### src/rtl/id_ex_stage_pkg.sv
// Shared widths, control-bundle field layout and flag payload type for the ID/EX stage.
package id_ex_stage_pkg;

    localparam int unsigned REG_DATA_WIDTH = 64;
    localparam int unsigned REG_ADDR_WIDTH = 5;
    localparam int unsigned CTRL_W         = 8;

    // Layout of the opaque control bundle as EX decodes it
    localparam int unsigned CTRL_ALU_OP_LSB = 0;
    localparam int unsigned CTRL_ALU_OP_W   = 4;
    localparam int unsigned CTRL_BR_OP_LSB  = 4;
    localparam int unsigned CTRL_BR_OP_W    = 3;
    localparam int unsigned CTRL_JUMP_BIT   = 7;

    localparam int unsigned PERF_CNT_W = 32;

    typedef struct packed {
        logic reg_write;
        logic mem_read;
        logic mem_write;
    } ex_flags_t;

    localparam ex_flags_t FLAGS_NONE = '0;

endpackage

### src/rtl/id_ex_stage_hazard_detect.sv
// Combinational load-use hazard detection and ID stall generation.
module id_ex_stage_hazard_detect
    import id_ex_stage_pkg::*;
#(
    parameter int unsigned ADDR_W = REG_ADDR_WIDTH
) (
    input  logic              reset,
    input  logic              ex_valid,
    input  logic              ex_mem_read,
    input  logic [ADDR_W-1:0] ex_rd_addr,
    input  logic              id_valid,
    input  logic              id_use_rs1,
    input  logic              id_use_rs2,
    input  logic [ADDR_W-1:0] id_rs1_addr,
    input  logic [ADDR_W-1:0] id_rs2_addr,
    input  logic              ex_hold,
    input  logic              flush,
    output logic              luh_c,
    output logic              id_stall
);

    // A load targeting x0 produces nothing to wait for
    always_comb begin
        luh_c = 1'b0;
        if (ex_valid && ex_mem_read && (ex_rd_addr != '0) && id_valid) begin
            luh_c = (id_use_rs1 && (id_rs1_addr == ex_rd_addr)) ||
                    (id_use_rs2 && (id_rs2_addr == ex_rd_addr));
        end
    end

    // Redirect overrides every stall reason; nothing stalls while reset is held
    assign id_stall = reset && (luh_c || ex_hold) && !flush;

endmodule

### src/rtl/id_ex_stage.sv
// ID/EX pipeline register with load-use bubbles, hold, flush and writeback snoop.
// Optional performance counters are built when ID_EX_PERF_CNT_EN is defined.
module id_ex_stage
    import id_ex_stage_pkg::ex_flags_t;
    import id_ex_stage_pkg::FLAGS_NONE;
    import id_ex_stage_pkg::PERF_CNT_W;
#(
    parameter int unsigned DATA_W = id_ex_stage_pkg::REG_DATA_WIDTH,
    parameter int unsigned ADDR_W = id_ex_stage_pkg::REG_ADDR_WIDTH,
    parameter int unsigned CTRL_W = id_ex_stage_pkg::CTRL_W
) (
    input  logic              clk,
    input  logic              reset,
    input  logic              id_valid,
    input  logic [DATA_W-1:0] id_pc,
    input  logic [ADDR_W-1:0] id_rs1_addr,
    input  logic [ADDR_W-1:0] id_rs2_addr,
    input  logic              id_use_rs1,
    input  logic              id_use_rs2,
    input  logic [DATA_W-1:0] id_rs1_data,
    input  logic [DATA_W-1:0] id_rs2_data,
    input  logic [ADDR_W-1:0] id_rd_addr,
    input  logic [DATA_W-1:0] id_imm,
    input  logic [CTRL_W-1:0] id_ctrl,
    input  logic              id_reg_write,
    input  logic              id_mem_read,
    input  logic              id_mem_write,
    input  logic              ex_hold,
    input  logic              flush,
    input  logic              wb_reg_write,
    input  logic [ADDR_W-1:0] wb_rd_addr,
    input  logic [DATA_W-1:0] wb_data,
    output logic              ex_valid,
    output logic [DATA_W-1:0] ex_pc,
    output logic [DATA_W-1:0] ex_rs1_data,
    output logic [DATA_W-1:0] ex_rs2_data,
    output logic [DATA_W-1:0] ex_imm,
    output logic [ADDR_W-1:0] ex_rs1_addr,
    output logic [ADDR_W-1:0] ex_rs2_addr,
    output logic [ADDR_W-1:0] ex_rd_addr,
    output logic [CTRL_W-1:0] ex_ctrl,
    output logic              ex_reg_write,
    output logic              ex_mem_read,
    output logic              ex_mem_write,
    output logic              id_stall
`ifdef ID_EX_PERF_CNT_EN
    ,
    output logic [PERF_CNT_W-1:0] perf_bubble_cnt,
    output logic [PERF_CNT_W-1:0] perf_flush_cnt
`endif
);

    ex_flags_t flags_q;
    ex_flags_t id_flags_c;
    logic      luh_c;
    logic      snoop_rs1_c;
    logic      snoop_rs2_c;

    id_ex_stage_hazard_detect #(
        .ADDR_W (ADDR_W)
    ) u_hazard_detect (
        .reset       (reset),
        .ex_valid    (ex_valid),
        .ex_mem_read (flags_q.mem_read),
        .ex_rd_addr  (ex_rd_addr),
        .id_valid    (id_valid),
        .id_use_rs1  (id_use_rs1),
        .id_use_rs2  (id_use_rs2),
        .id_rs1_addr (id_rs1_addr),
        .id_rs2_addr (id_rs2_addr),
        .ex_hold     (ex_hold),
        .flush       (flush),
        .luh_c       (luh_c),
        .id_stall    (id_stall)
    );

    // An empty ID slot must never carry side-effect flags into EX
    always_comb begin
        id_flags_c = FLAGS_NONE;
        if (id_valid) begin
            id_flags_c.reg_write = id_reg_write;
            id_flags_c.mem_read  = id_mem_read;
            id_flags_c.mem_write = id_mem_write;
        end
    end

    assign snoop_rs1_c = wb_reg_write && (wb_rd_addr != '0) && (wb_rd_addr == ex_rs1_addr);
    assign snoop_rs2_c = wb_reg_write && (wb_rd_addr != '0) && (wb_rd_addr == ex_rs2_addr);

    // Update priority: flush, hold (with snoop), load-use bubble, load
    always_ff @(posedge clk or negedge reset) begin
        if (!reset) begin
            ex_valid    <= 1'b0;
            ex_pc       <= '0;
            ex_rs1_data <= '0;
            ex_rs2_data <= '0;
            ex_imm      <= '0;
            ex_rs1_addr <= '0;
            ex_rs2_addr <= '0;
            ex_rd_addr  <= '0;
            ex_ctrl     <= '0;
            flags_q     <= FLAGS_NONE;
        end else if (flush) begin
            ex_valid <= 1'b0;
            flags_q  <= FLAGS_NONE;
        end else if (ex_hold) begin
            if (snoop_rs1_c) ex_rs1_data <= wb_data;
            if (snoop_rs2_c) ex_rs2_data <= wb_data;
        end else if (luh_c) begin
            ex_valid <= 1'b0;
            flags_q  <= FLAGS_NONE;
        end else begin
            ex_valid    <= id_valid;
            ex_pc       <= id_pc;
            ex_rs1_data <= id_rs1_data;
            ex_rs2_data <= id_rs2_data;
            ex_imm      <= id_imm;
            ex_rs1_addr <= id_rs1_addr;
            ex_rs2_addr <= id_rs2_addr;
            ex_rd_addr  <= id_rd_addr;
            ex_ctrl     <= id_ctrl;
            flags_q     <= id_flags_c;
        end
    end

    assign ex_reg_write = flags_q.reg_write;
    assign ex_mem_read  = flags_q.mem_read;
    assign ex_mem_write = flags_q.mem_write;

`ifdef ID_EX_PERF_CNT_EN
    // Free-running event counters, wrapping naturally at their width
    always_ff @(posedge clk or negedge reset) begin
        if (!reset) begin
            perf_bubble_cnt <= '0;
            perf_flush_cnt  <= '0;
        end else begin
            if (flush) perf_flush_cnt <= perf_flush_cnt + PERF_CNT_W'(1);
            if (!flush && !ex_hold && luh_c) perf_bubble_cnt <= perf_bubble_cnt + PERF_CNT_W'(1);
        end
    end
`endif

endmodule

### config.mk
export PLATFORM = asap7
export DESIGN_NAME = id_ex_stage
export DESIGN_NICKNAME = d
export VERILOG_FILES = /design/src/rtl/id_ex_stage_pkg.sv /design/src/rtl/id_ex_stage_hazard_detect.sv /design/src/rtl/id_ex_stage.sv
export SDC_FILE = /design/constraint.sdc
export NUM_CORES = 1
export LEC_CHECK = 0
export BUFFER_PORTS_ARGS = -buffer_cell BUFx2_ASAP7_75t_R
export CORE_ASPECT_RATIO = 1.2
export CORE_MARGIN = 1
export CORE_UTILIZATION = 30
export CORNER = TC
export CTS_CLUSTER_SIZE = 30
export DETAILED_ROUTE_END_ITERATION = 7
export PLACE_DENSITY_LB_ADDON = 0.15
export SYNTH_ARGS = -nofsm -noshare
export SYNTH_HDL_FRONTEND = slang
export SYNTH_SLANG_ARGS = --single-unit
### constraint.sdc
# times in ps, capacitances in fF
create_clock -name clk -period 490 [get_ports clk]
set_clock_uncertainty 15 [all_clocks]
set_input_delay 98 -clock clk [delete_from_list [all_inputs] [get_ports clk]]
set_output_delay 98 -clock clk [all_outputs]
set_load 2 [all_outputs]
* After elaboration in Yosys (flattened, before gate mapping)
Index checks and enable logic that the tools add are counted.
** Operators by class
- Mux-type cells :: 14
- Bitwise operators :: 3
- Reductions and logical operators :: 18
- Equality and inequality tests :: 8
** Operators by type and width (number)
- $mux 64 :: 6
- $eq 5x5->1 :: 4
- $mux 3 :: 4
- $logic_and 1x1->1 :: 10
- $reduce_bool 5->1 :: 2
- $reduce_and 3->1 :: 3
- $ne 2x1->1 const B :: 3
- $mux 1 :: 4
- $not 1->1 :: 3
- $logic_or 1x1->1 :: 2
- $ne 2x2->1 const B :: 1
- $logic_not 1->1 :: 1
** Storage, ports and cells
- Register bits after elaboration :: 283
- Input port bits :: 359

* Logic depth before layout (Yosys ltp)
Gate-level depths: netlist of the first run.
- Depth in word-level cells :: 7
- Mapped depth :: 8
- Depth with buffers taken out :: 5

* Modules after synthesis
Synthesis of the first run repeated with hierarchy kept, for this count alone.
** Unflattened totals
- Cell total of the unflattened synthesis :: 2183
- Area total of the unflattened synthesis :: 286.541 um^2
** By module, submodules not included
- id_ex_stage :: cells each 2163, area each 283.931 um^2, instances 1
- id_ex_stage_hazard_detect :: cells each 20, area each 2.610 um^2, instances 1

* Least setup slack after synthesis of the first run
Ideal clock, no wire load.
- Path kind :: input to output
- From :: input id_rs1_addr[4]
- To :: output id_stall
- Buffers on the path :: 3
- Arrival :: 303.0 ps
- Slack :: 74.0 ps
- Stages on the path :: 8
- Cell sequence :: XOR2x2 AND4x1 AOI22x1 BUFx3 BUFx6f BUFx6f OAI21x1 AND3x1
** On the way
- Longest elaborated chain between the ends :: 7
** RTL lines
- from (decl) :: line id_ex_stage.sv:16 : input logic [ADDR_W-1:0] id_rs1_addr,
- $eq 5x5->1 :: line id_ex_stage_hazard_detect.sv:26 : luh_c = (id_use_rs1 && (id_rs1_addr == ex_rd_addr)) ||
- $logic_and 1x1->1 :: line id_ex_stage_hazard_detect.sv:26
- $logic_or 1x1->1 :: line id_ex_stage_hazard_detect.sv:26
- $mux 1 :: line id_ex_stage_hazard_detect.sv:25 : if (ex_valid && ex_mem_read && (ex_rd_addr != '0) && id_valid) begin
- $logic_or 1x1->1 :: line id_ex_stage_hazard_detect.sv:32 : assign id_stall = reset && (luh_c || ex_hold) && !flush;
- $logic_and 1x1->1 (2 in series) :: line id_ex_stage_hazard_detect.sv:32
- to (decl) :: line id_ex_stage.sv:45 : output logic id_stall
No other way between the ends.

* Final worst setup path of the first run
- From :: register ex_rd_addr[4]
- To :: output id_stall
** On the way
- Longest elaborated chain between the ends :: 7
- Elaborated cells on any way between the ends :: 12
- Those cells by class :: eq/ne: 2; mux: 1; reduce/logical: 9
** RTL lines
- from (decl) :: line id_ex_stage.sv:40 : output logic [ADDR_W-1:0] ex_rd_addr,
- from (signal assigned) :: line id_ex_stage.sv:120 : ex_rd_addr <= id_rd_addr;
- $eq 5x5->1, or another cell as far along :: line id_ex_stage_hazard_detect.sv:26
- $logic_and 1x1->1, on equally long branches :: line id_ex_stage_hazard_detect.sv:26, id_ex_stage_hazard_detect.sv:25, id_ex_stage_hazard_detect.sv:27
- $logic_or 1x1->1 or $logic_and 1x1->1 (tied branches) :: line id_ex_stage_hazard_detect.sv:26, id_ex_stage_hazard_detect.sv:25
- $mux 1 (*) :: line id_ex_stage_hazard_detect.sv:25
- $logic_or 1x1->1 (*) :: line id_ex_stage_hazard_detect.sv:32
- $logic_and 1x1->1 (*) (2 in series) :: line id_ex_stage_hazard_detect.sv:32
Mark *: on every way between the ends. The rest lies on a longest branch, timed or not.

==> reports/summary.txt, run 1 <==
status: finished clean
first-pass GRT wire length: 13.2 mm
TritonCTS clock tree: built
delay-heaviest family, CP: flip-flops
worst vdd ir: 3.54 mV
final RePlAce weighted congestion: 0.591
CTS Buf Count: 18
Tmin final: 474 ps
PortBufs: 642
max-cap viol count: 0
crit path capture type: primary output
Flop pwr share: 36.9%
Synth Instances: 1954
Clock power frac: 28.0%
worst-skew pair later-pin latency: 93 ps
DR vias/cell: 7.56
Ant. Diodes: 0
fraction of layout cells with a size suffix above 1: 42.2%
yosys synthesis warning count: 1
chip height: 34.6 µm
total routed wirelength: 9.19 mm
Yosys top cell area share: 40.4%
Slew headroom: 17.2%
Routed M4 length: 1.02 mm
Root Buffer: BUFx8
Die X-Extent: 29.2 µm
count leader, synth: INVx1
reg2reg start: ex_rd_addr[3]$_DFFE_PN0P_
CP bufs+invs: 1
initial core utilization: 30.2%
post-cts sizing count: 0
final setup fails: 0
Final Max Slew Viols: 0
Max FO, Critical Path: 7
synth unique cells: 26
prevailing post-synth register cell: DFFASRHQNx1
slew of the pin with the lowest slew margin: 265 ps
Worst EP required: 377 ps
top cells by area, synth: DFFASRHQNx1 (40%), OA31x2 (11%), INVx1 (6.8%)
DRC violations left: 0
vias in the first global route: 21.1k
Worst Setup SP: ex_rd_addr[4]$_DFFE_PN0P_
P_int: 1250 µW
post-route cell area: 333 µm²
Congestion Overflow GR: 0
sequential share of the synthesized area: 40.4%
Final Net Count: 3113
area leader, netlist: DFFASRHQNx1
dpl cell area: 324 µm²
number of top-level pins: 643
antenna viol nets, final: 0
H-Tree Level Count: 1
launching element type of the critical path: register
HPWL after DPL: 6.47 mm
Sum Neg Setup Slack: 0 ps
first drt pass iteration count: 5
core box area: 878 µm²
Hold WC Path Type: in2async
Net Sw Power: 653 µW
Core Util, Final: 38.0%
highest metal used: M7
cells along the critical path: XOR2x2 -> AND4x1 -> AOI22x1 -> OAI21x1 -> AND3x1 -> BUFx2
Setup Slack @ Placement: 57.3 ps
Reg clk slew, reported paths: 18 ps
maximum clock rate: 2110 MHz
row count: 120
Placed Cells: 3024
Combinational Power Share: 35.1%
mean post-synth cell area: 0.136 µm²
Switching Share: 34.3%
Crit Path Category: reg2out
synth cell count leaders: INVx1 (414), DFFASRHQNx1 (283), BUFx2 (162)
Async S/R FF share, synth: 100%
Starting DRT DRC Count: 505
Area Growth Syn to Fin: 25.5%
Non-Filler Instances: 3067
crit share post-route: 96.7%
data arrival time of the worst path: 361 ps
synthesized area: 266 µm²
clk sinks: 283
pin count of the biggest net entering global routing: 152
P_leak: 0.230 µW
total number of vias: 23.2k
Die ar.: 1010 µm²
setup slack after layout: 16.3 ps
final hold violation count: 0
Max clock buf depth: 3
#FFs+latches synth: 283
DR WL/cell: 3.00 µm
WL M3: 4.31 mm
total global-route track usage: 10.4%
CP max-delay cell: DFFASRHQNx1
DRT M2 WL: 3.23 mm
PD cells: 5720 nW/µm²
Filler Cells Inserted: 4531
Worst path max stage delay: 77 ps
routing by layer:
layer | track usage [%] | vias up
M1 | - | 8091
M2 | 22.6 | 12900
M3 | 20.6 | 1728
M4 | 3.87 | 429
M5 | 4.02 | 6
M6 | 0 | 2
M7 | 0.0883 | -
cell families after synthesis:
| logic type | Yosys count | synth area share (%) |
|---|---|---|
| DFF | 283 | 40.4 |
| other | 1 | 0.0165 |
| xor gates and xnor gates | 17 | 1.04 |
| and+or+nand+nor | 214 | 7.11 |
| buffers and inverters | 614 | 12.6 |
| AOI/OAI and AO/OA | 825 | 38.8 |
cell type report:
| cell class | count | area, µm² | share of cell area, % |
|---|---|---|---|
| multi-input cells | 1056 | 125 | 37.4 |
| inverters | 414 | 18.2 | 5.45 |
| flip-flops and latches | 283 | 107 | 32.2 |
| tie cells | 283 | 12.4 | 3.71 |
| well taps | 301 | 8.78 | 2.63 |
| clock buffers | 28 | 6.37 | 1.91 |
| clock inverters | 4 | 0.656 | 0.197 |
| repair buffers | 698 | 55.1 | 16.5 |
sequential cells by signal, indices dropped and copies added (netlist names):
name and cells:
ex_mem_read 1, ex_rd_addr 5, ex_valid 1, ex_mem_write 1
ex_reg_write 1, ex_rs2_data 64, ex_pc 64, ex_rs1_addr 5
ex_rs2_addr 5, ex_rs1_data 64, ex_ctrl 8, ex_imm 64
placed cells by master (no fill, tap or decap), types with 8 or more instances in the layout:
| cell | n |
|---|---|
| AND2x2 | 8 |
| AND3x1 | 129 |
| AO21x1 | 151 |
| AO32x1 | 132 |
| AOI21x1 | 128 |
| BUFx16f | 15 |
| BUFx2 | 648 |
| BUFx3 | 29 |
| BUFx6f | 16 |
| DFFASRHQNx1 | 283 |
| INVx1 | 412 |
| NAND2x1 | 65 |
| OA211x2 | 151 |
| OA21x2 | 131 |
| OA31x2 | 128 |
| TIEHIx1 | 283 |
| XOR2x2 | 15 |
timing repair:
| action | 4_1_cts | 5_1_grt |
|---|---|---|
| hold endpoints to repair | 19 | 0 |
| setup buffers | 0 | 6 |
| hold buffers | 1 | 0 |
| setup endpoints to repair | 0 | 1 |
path summary, 6_finish.rpt:
check | endpoint | slack [ps] | depth (start not counted)
worst min-delay path | ex_ctrl[3]$_DFFE_PN0P_ | 16 | 2
worst min register to register | ex_pc[34]$_DFFE_PN0P_ | 54 | 2
worst max-delay path | id_stall | 16 | 6
worst max register to register | ex_pc[39]$_DFFE_PN0P_ | 26 | 6
max in group asynchronous | ex_rs1_data[23]$_DFFE_PN0P_ | 232 | 4
min in group clk | ex_reg_write$_DFFE_PN0P_ | 33 | 3
metrics by stage:
step                total power [µW]  hold WS [ps]
global placement                1380          54.8
global route                    1970          11.6
CTS                             1920          7.55
finish                          1910          16.0
detailed placement              1380          54.5
floorplan                       1140          60.9
power groups by stage:
| stage | clock network (µW) | logic (µW) | registers (µW) |
|---|---|---|---|
| after floorplan | 0 | 431 | 711 |
| after global placement | 0 | 663 | 716 |
| after detailed placement | 0 | 665 | 716 |
| after CTS | 543 | 668 | 704 |
| after global routing | 564 | 703 | 707 |
| final | 534 | 669 | 703 |
(Power assumes the default switching activity.)
==> run 2: changes to the inputs <==
--- a/config.mk
+++ b/config.mk
@@ -8,7 +8,7 @@
 export BUFFER_PORTS_ARGS = -buffer_cell BUFx2_ASAP7_75t_R
 export CORE_ASPECT_RATIO = 1.2
 export CORE_MARGIN = 1
-export CORE_UTILIZATION = 30
+export CORE_UTILIZATION = 45
 export CORNER = TC
 export CTS_CLUSTER_SIZE = 30
 export DETAILED_ROUTE_END_ITERATION = 7
==> run 2 against run 1 <==
  * Sequential power is essentially flat
  * Die area is 31% lower
  * Wire length decreased by 9.3%
  * Critical path type is now reg2reg
  * Critical endpoint is now ex_rs2_data[24]$_DFFE_PN0P_
  * Highest routed layer unchanged
==> reports/summary.txt, run 2 (same netlist as run 1, synthesis figures left out) <==
status: finished clean
worst-skew pair later-pin latency: 89 ps (-4 ps)
crit share post-route: 97.6% (+0.97 points)
Non-Filler Instances: 2948 (-3.9%)
Slew headroom: 1.61% (-16 points)
Max FO, Critical Path: 101 (+94)
HPWL after DPL: 5.86 mm (-9.4%)
final hold violation count: 0 (unchanged)
Post-CTS Setup Bufs: 0 (unchanged)
Final Max Slew Viols: 0 (unchanged)
Crit Path Category: reg2reg
Congestion Overflow GR: 0 (unchanged)
first-pass GRT wire length: 12.2 mm (-7.6%)
final RePlAce weighted congestion: 0.609 (+3.1%)
Max clock buf depth: 3 (unchanged)
total global-route track usage: 13.8% (+3.4 points)
Worst EP required: 540 ps (+163 ps)
Tmin final: 478 ps (+4.73 ps)
DR vias/cell: 7.88 (+4.2%)
worst hold slack: 12.4 ps (-3.62 ps)
post-cts sizing count: 0 (unchanged)
chip height: 28.6 µm (-17%)
total number of vias: 23.2k (+0.16%)
clk sinks: 283 (unchanged)
maximum clock rate: 2090 MHz (-0.99%)
P_leak: 0.224 µW (-2.4%)
CTS Buf Count: 17 (-1)
Reg clk slew, reported paths: 18 ps (about the same)
Placed Cells: 2914 (-3.6%)
Sum Neg Setup Slack: 0 ps (unchanged)
RSZ-0062 raised after global routing: no
fraction of layout cells with a size suffix above 1: 41.9% (-0.29 points)
commonest non-fill, non-tap cell in the layout: BUFx2
Starting DRT DRC Count: 647 (+28%)
Die X-Extent: 24.2 µm (-17%)
row count: 98 (-18%)
PortBufs: 642 (unchanged)
initial core utilization: 45.3% (+15 points)
Ant. Diodes: 0 (unchanged)
Filler Cells Inserted: 3193 (-30%)
Hold WC Path Type: in2async
vias in the first global route: 20.8k (-1.5%)
DR WL/cell: 2.83 µm (-5.6%)
TritonCTS clock tree: built
Area Growth Syn to Fin: 23.5%
commonest non-fill, non-tap cells in the layout: BUFx2 (645), INVx1 (412), DFFASRHQNx1 (283), TIEHIx1 (283)
max-cap viol count: 0 (unchanged)
worst vdd ir: 2.64 mV (-25%)
Final Net Count: 3100 (-0.42%)
crit path capture type: register
core box area: 586 µm² (-33%)
H-Tree Level Count: 1 (unchanged)
launching element type of the critical path: register
hold_buf cts: 1 (unchanged)
DRC violations left: 0 (unchanged)
total routed wirelength: 8.33 mm (-9.3%)
data arrival time of the worst path: 529 ps (+168 ps)
first drt pass iteration count: 4 (-1)
PD cells: 5730 nW/µm² (+0.29%)
Die ar.: 692 µm² (-31%)
number of top-level pins: 643 (unchanged)
pin count of the biggest net entering global routing: 132 (-13%)
slew of the pin with the lowest slew margin: 315 ps (+50.0 ps)
antenna viol nets, final: 0 (unchanged)
Root Buffer: BUFx8
final setup fails: 0 (unchanged)
## run 2: cell types whose count changed in the layout (fill, tap and decap cells not counted), sizes merged
cell	before	now
INV	417	418
BUF	726	711
## run 2: report_power, final
part           switching [µW]  leakage, µW  internal [µW]
clock network             254      0.00994            264
registers                32.4       0.0489            671
logic                     354        0.165            305
total                     641        0.224           1240
## run 2: critical path, stage by stage, from the launching register on
cell and delay, ps:
DFFASRHQNx1 80, AND5x1 40, OR3x1 51, BUFx10 40
AO32x1 84, AOI21x1 17, OA31x2 37
## run 2: path summary, 6_finish.rpt
kind                                      startpoint                          end  slack, ps  depth (start not counted)
max in group asynchronous                      reset  ex_rs2_data[43]$_DFFE_PN0P_        259                          3
max                        ex_rd_addr[2]$_DFFE_PN0P_  ex_rs2_data[24]$_DFFE_PN0P_         12                          6
min reg2reg                   ex_imm[46]$_DFFE_PN0P_       ex_imm[46]$_DFFE_PN0P_         54                          2
min in group clk                        id_reg_write     ex_reg_write$_DFFE_PN0P_         36                          3
max reg2reg                ex_rd_addr[2]$_DFFE_PN0P_  ex_rs2_data[24]$_DFFE_PN0P_         12                          6
min                                            reset       ex_imm[43]$_DFFE_PN0P_         12                          2
## run 2: through the flow
| step | area, µm² | util (%) | setup slack [ps] | power, µW |
|---|---|---|---|---|
| after floorplan | 278 | - | 74.0 | 1140 |
| after global placement | 320 | 54.6 | 78.7 | 1370 |
| after detailed placement | 320 | 54.6 | 74.0 | 1370 |
| after CTS | 327 | 55.8 | 18.7 | 1880 |
| after global routing | 328 | 56.0 | 12.5 | 1930 |
| final | 328 | 56.0 | 11.6 | 1880 |
## run 2: routing by layer
layer	share of wire [%]	global-route usage (%)	vias up	routed length, µm
M1	-	-	8062	-
M2	32	31.1	12500	2700
M3	45	26.3	2227	3790
M4	16	5.90	399	1320
M5	6.2	5.23	2	520
M6	0	0	2	0
M7	0.036	0	-	3
## run 2: layout make-up
class	count	area (µm²)	area share [%]
Multi-Input combinational cell	1056	125	38.0
Tap cell	196	5.72	1.74
Inverter	414	18.2	5.54
Clock buffer	25	6.09	1.86
Clock inverter	5	0.714	0.218
Sequential cell	283	107	32.7
Tie cell	283	12.4	3.77
Timing Repair Buffer	686	53.1	16.2
==> run 3: changes to the inputs <==
--- a/config.mk
+++ b/config.mk
@@ -6,13 +6,13 @@
 export NUM_CORES = 1
 export LEC_CHECK = 0
 export BUFFER_PORTS_ARGS = -buffer_cell BUFx2_ASAP7_75t_R
-export CORE_ASPECT_RATIO = 1.2
 export CORE_MARGIN = 1
 export CORE_UTILIZATION = 45
 export CORNER = TC
 export CTS_CLUSTER_SIZE = 30
 export DETAILED_ROUTE_END_ITERATION = 7
 export PLACE_DENSITY_LB_ADDON = 0.15
+export SETUP_SLACK_MARGIN = 5.0
 export SYNTH_ARGS = -nofsm -noshare
 export SYNTH_HDL_FRONTEND = slang
 export SYNTH_SLANG_ARGS = --single-unit
==> constraint.sdc (replaced) <==
# times in ps, capacitances in fF
create_clock -name clk -period 490 [get_ports clk]
set_clock_uncertainty 15 [all_clocks]
set_input_delay 98 -clock clk [delete_from_list [all_inputs] [get_ports clk]]
set_output_delay 98 -clock clk [all_outputs]
set_load 1 [all_outputs]
==> run 3 against run 2 <==
  * Total power decreased by 0.55%
  * Wire length increased by 1.0%
  * Highest routed layer is now M6
  * Critical path type unchanged
  * Sequential power about the same
==> reports/summary.txt, run 3 (same netlist as run 1, synthesis figures left out) <==
total global-route track usage: 14.0% (+0.16 points)
stages on the worst setup path: 6 (unchanged)
cells along the critical path: XOR2x1 -> AND5x1 -> AOI22x1 -> OA21x2 -> BUFx10 -> OA31x2
initial core utilization: 45.6% (+0.25 points)
fraction of layout cells with a size suffix above 1: 41.7% (-0.19 points)
commonest non-fill, non-tap cells in the layout: BUFx2 (642), INVx1 (412), DFFASRHQNx1 (283), TIEHIx1 (283)
CTS Buf Count: 18 (+1)
Congestion Overflow GR: 0 (unchanged)
Core Util, Final: 56.1% (+0.14 points)
Sum Neg Setup Slack: 0 ps (unchanged)
Worst R2R Setup Slack: 19 ps (+7 ps)
area of all sequential standard cells: 107 µm² (unchanged)
Root Buffer: BUFx8
Die ar.: 691 µm² (about the same)
launching element type of the critical path: register
DRC violations left: 0 (unchanged)
Worst EP required: 543 ps (+3 ps)
crit share post-route: 96.1% (-1.5 points)
max-cap viol count: 0 (unchanged)
Final Net Count: 3090 (-0.32%)
PnR Total Power: 1870 µW (-0.55%)
RSZ-0062 raised after global routing: no
first drt pass iteration count: 4 (unchanged)
Die X-Extent: 26.3 µm (+8.8%)
TritonCTS clock tree: built
core box area: 583 µm² (-0.55%)
CP bufs+invs: 1 (unchanged)
crit path capture type: register
first-pass GRT wire length: 12.4 mm (+1.6%)
Post-CTS Setup Bufs: 0 (unchanged)
multi-input logic area: 125 µm² (unchanged)
delay-heaviest family, CP: compound AO/OA/AOI/OAI gates
Max clock buf depth: 3 (unchanged)
P_leak: 0.224 µW (about the same)
chip height: 26.3 µm (-8.1%)
total number of vias: 23.2k (+0.12%)
PD cells: 5720 nW/µm² (-0.26%)
Area Growth Syn to Fin: 23.2%
Starting DRT DRC Count: 802 (+24%)
maximum clock rate: 2120 MHz (+1.6%)
status: finished clean
worst vdd ir: 2.80 mV (+6.1%)
H-Tree Level Count: 1 (unchanged)
final RePlAce weighted congestion: 0.594 (-2.5%)
Tmin final: 471 ps (-7.32 ps)
vias in the first global route: 20.9k (+0.32%)
PortBufs: 642 (unchanged)
total routed wirelength: 8.42 mm (+1.0%)
Max FO, Critical Path: 80 (-21%)
Reg clk slew, reported paths: 17 ps (about the same)
CP max-delay cell: DFFASRHQNx1
clk sinks: 283 (unchanged)
Worst Setup SP: ex_rd_addr[1]$_DFFE_PN0P_
Ant. Diodes: 0 (unchanged)
Final Max Slew Viols: 0 (unchanged)
hold_buf cts: 0 (-1)
DR WL/cell: 2.88 µm (+1.9%)
grt M3 use: 27.3% (+1.1 points)
Slew headroom: 0.190% (-1.4 points)
reg2reg end: ex_rs2_data[59]$_DFFE_PN0P_
worst-skew pair later-pin latency: 89 ps (about the same)
pin count of the biggest net entering global routing: 159 (+20%)
Crit Path Category: reg2reg
data arrival time of the worst path: 524 ps (-5 ps)
Filler Cells Inserted: 3194 (+0.031%)
r2r worst-path depth: 6 (unchanged)
final hold violation count: 0 (unchanged)
post-cts sizing count: 0 (unchanged)
reg2reg start: ex_rd_addr[1]$_DFFE_PN0P_
DR vias/cell: 7.96 (+1.1%)
slew of the pin with the lowest slew margin: 319 ps (+4.55 ps)
Hold WC Path Type: in2async
row count: 89 (-9.2%)
number of top-level pins: 643 (unchanged)
HPWL after DPL: 5.84 mm (-0.36%)
final setup fails: 0 (unchanged)
Worst path max stage delay: 77 ps (-7 ps)
M4 global-route usage: 5.65% (-0.25 points)
CP endpoint: ex_rs2_data[59]$_DFFE_PN0P_
antenna viol nets, final: 0 (unchanged)
most used routing layer: M2
M2 Use GR: 31.2% (+0.12 points)
commonest non-fill, non-tap cell in the layout: BUFx2
==> run 3: changes by cell type in the layout (fill, tap and decap cells not counted), moves of 2 or more <==
cell	previous run	this run
BUFx3	23	13
BUFx16f	14	16
BUFx8	5	7
INVx4	0	2
INVx6	0	3
BUFx6f	13	9
BUFx2	645	642
==> run 3: area by class of cell <==
type / count / area share [%]
tap: 178 / 1.59
clock buffer: 24 / 1.97
tie: 283 / 3.78
clock inverter: 8 / 0.227
sequential: 283 / 32.8
timing repair buffer: 675 / 16.0
inverter: 414 / 5.55
multi-input combinational: 1056 / 38.1
==> run 3: worst min-delay path by stage <==
stage / slack [ps] / startpoint / to
floorplan: 55 / ex_mem_write$_DFFE_PN0P_ / ex_mem_write$_DFFE_PN0P_
global placement: 53 / ex_reg_write$_DFFE_PN0P_ / ex_reg_write$_DFFE_PN0P_
detailed placement: 55 / ex_imm[6]$_DFFE_PN0P_ / ex_imm[6]$_DFFE_PN0P_
CTS: 5 / reset / ex_pc[31]$_DFFE_PN0P_
global route: 13 / reset / ex_pc[31]$_DFFE_PN0P_
finish: 15 / reset / ex_pc[31]$_DFFE_PN0P_
==> run 3: layer usage <==
| metal | routed length (µm) | share of wire [%] |
|---|---|---|
| M5 | 514 | 6.1 |
| M2 | 2810 | 33 |
| M7 | 0 | 0 |
| M6 | 3 | 0.036 |
| M3 | 3900 | 46 |
| M4 | 1190 | 14 |
==> run 3: where the power goes <==
part	total, µW	switching (µW)	internal, µW
Combinational	621	317	303
Clock	546	262	284
Sequential	704	32.2	671
Total	1870	611	1260
==> run 3: metrics by stage <==
stage	instance area (µm²)	setup slack (ps)	cells	hold WS [ps]
after global routing	327	8.00	2921	13.1
after detailed placement	319	25.6	2886	54.5
after CTS	326	19.9	2918	4.76
after floorplan	278	78.8	2236	55.3
final	327	18.9	2921	15.1
after global placement	319	67.1	2886	53.3
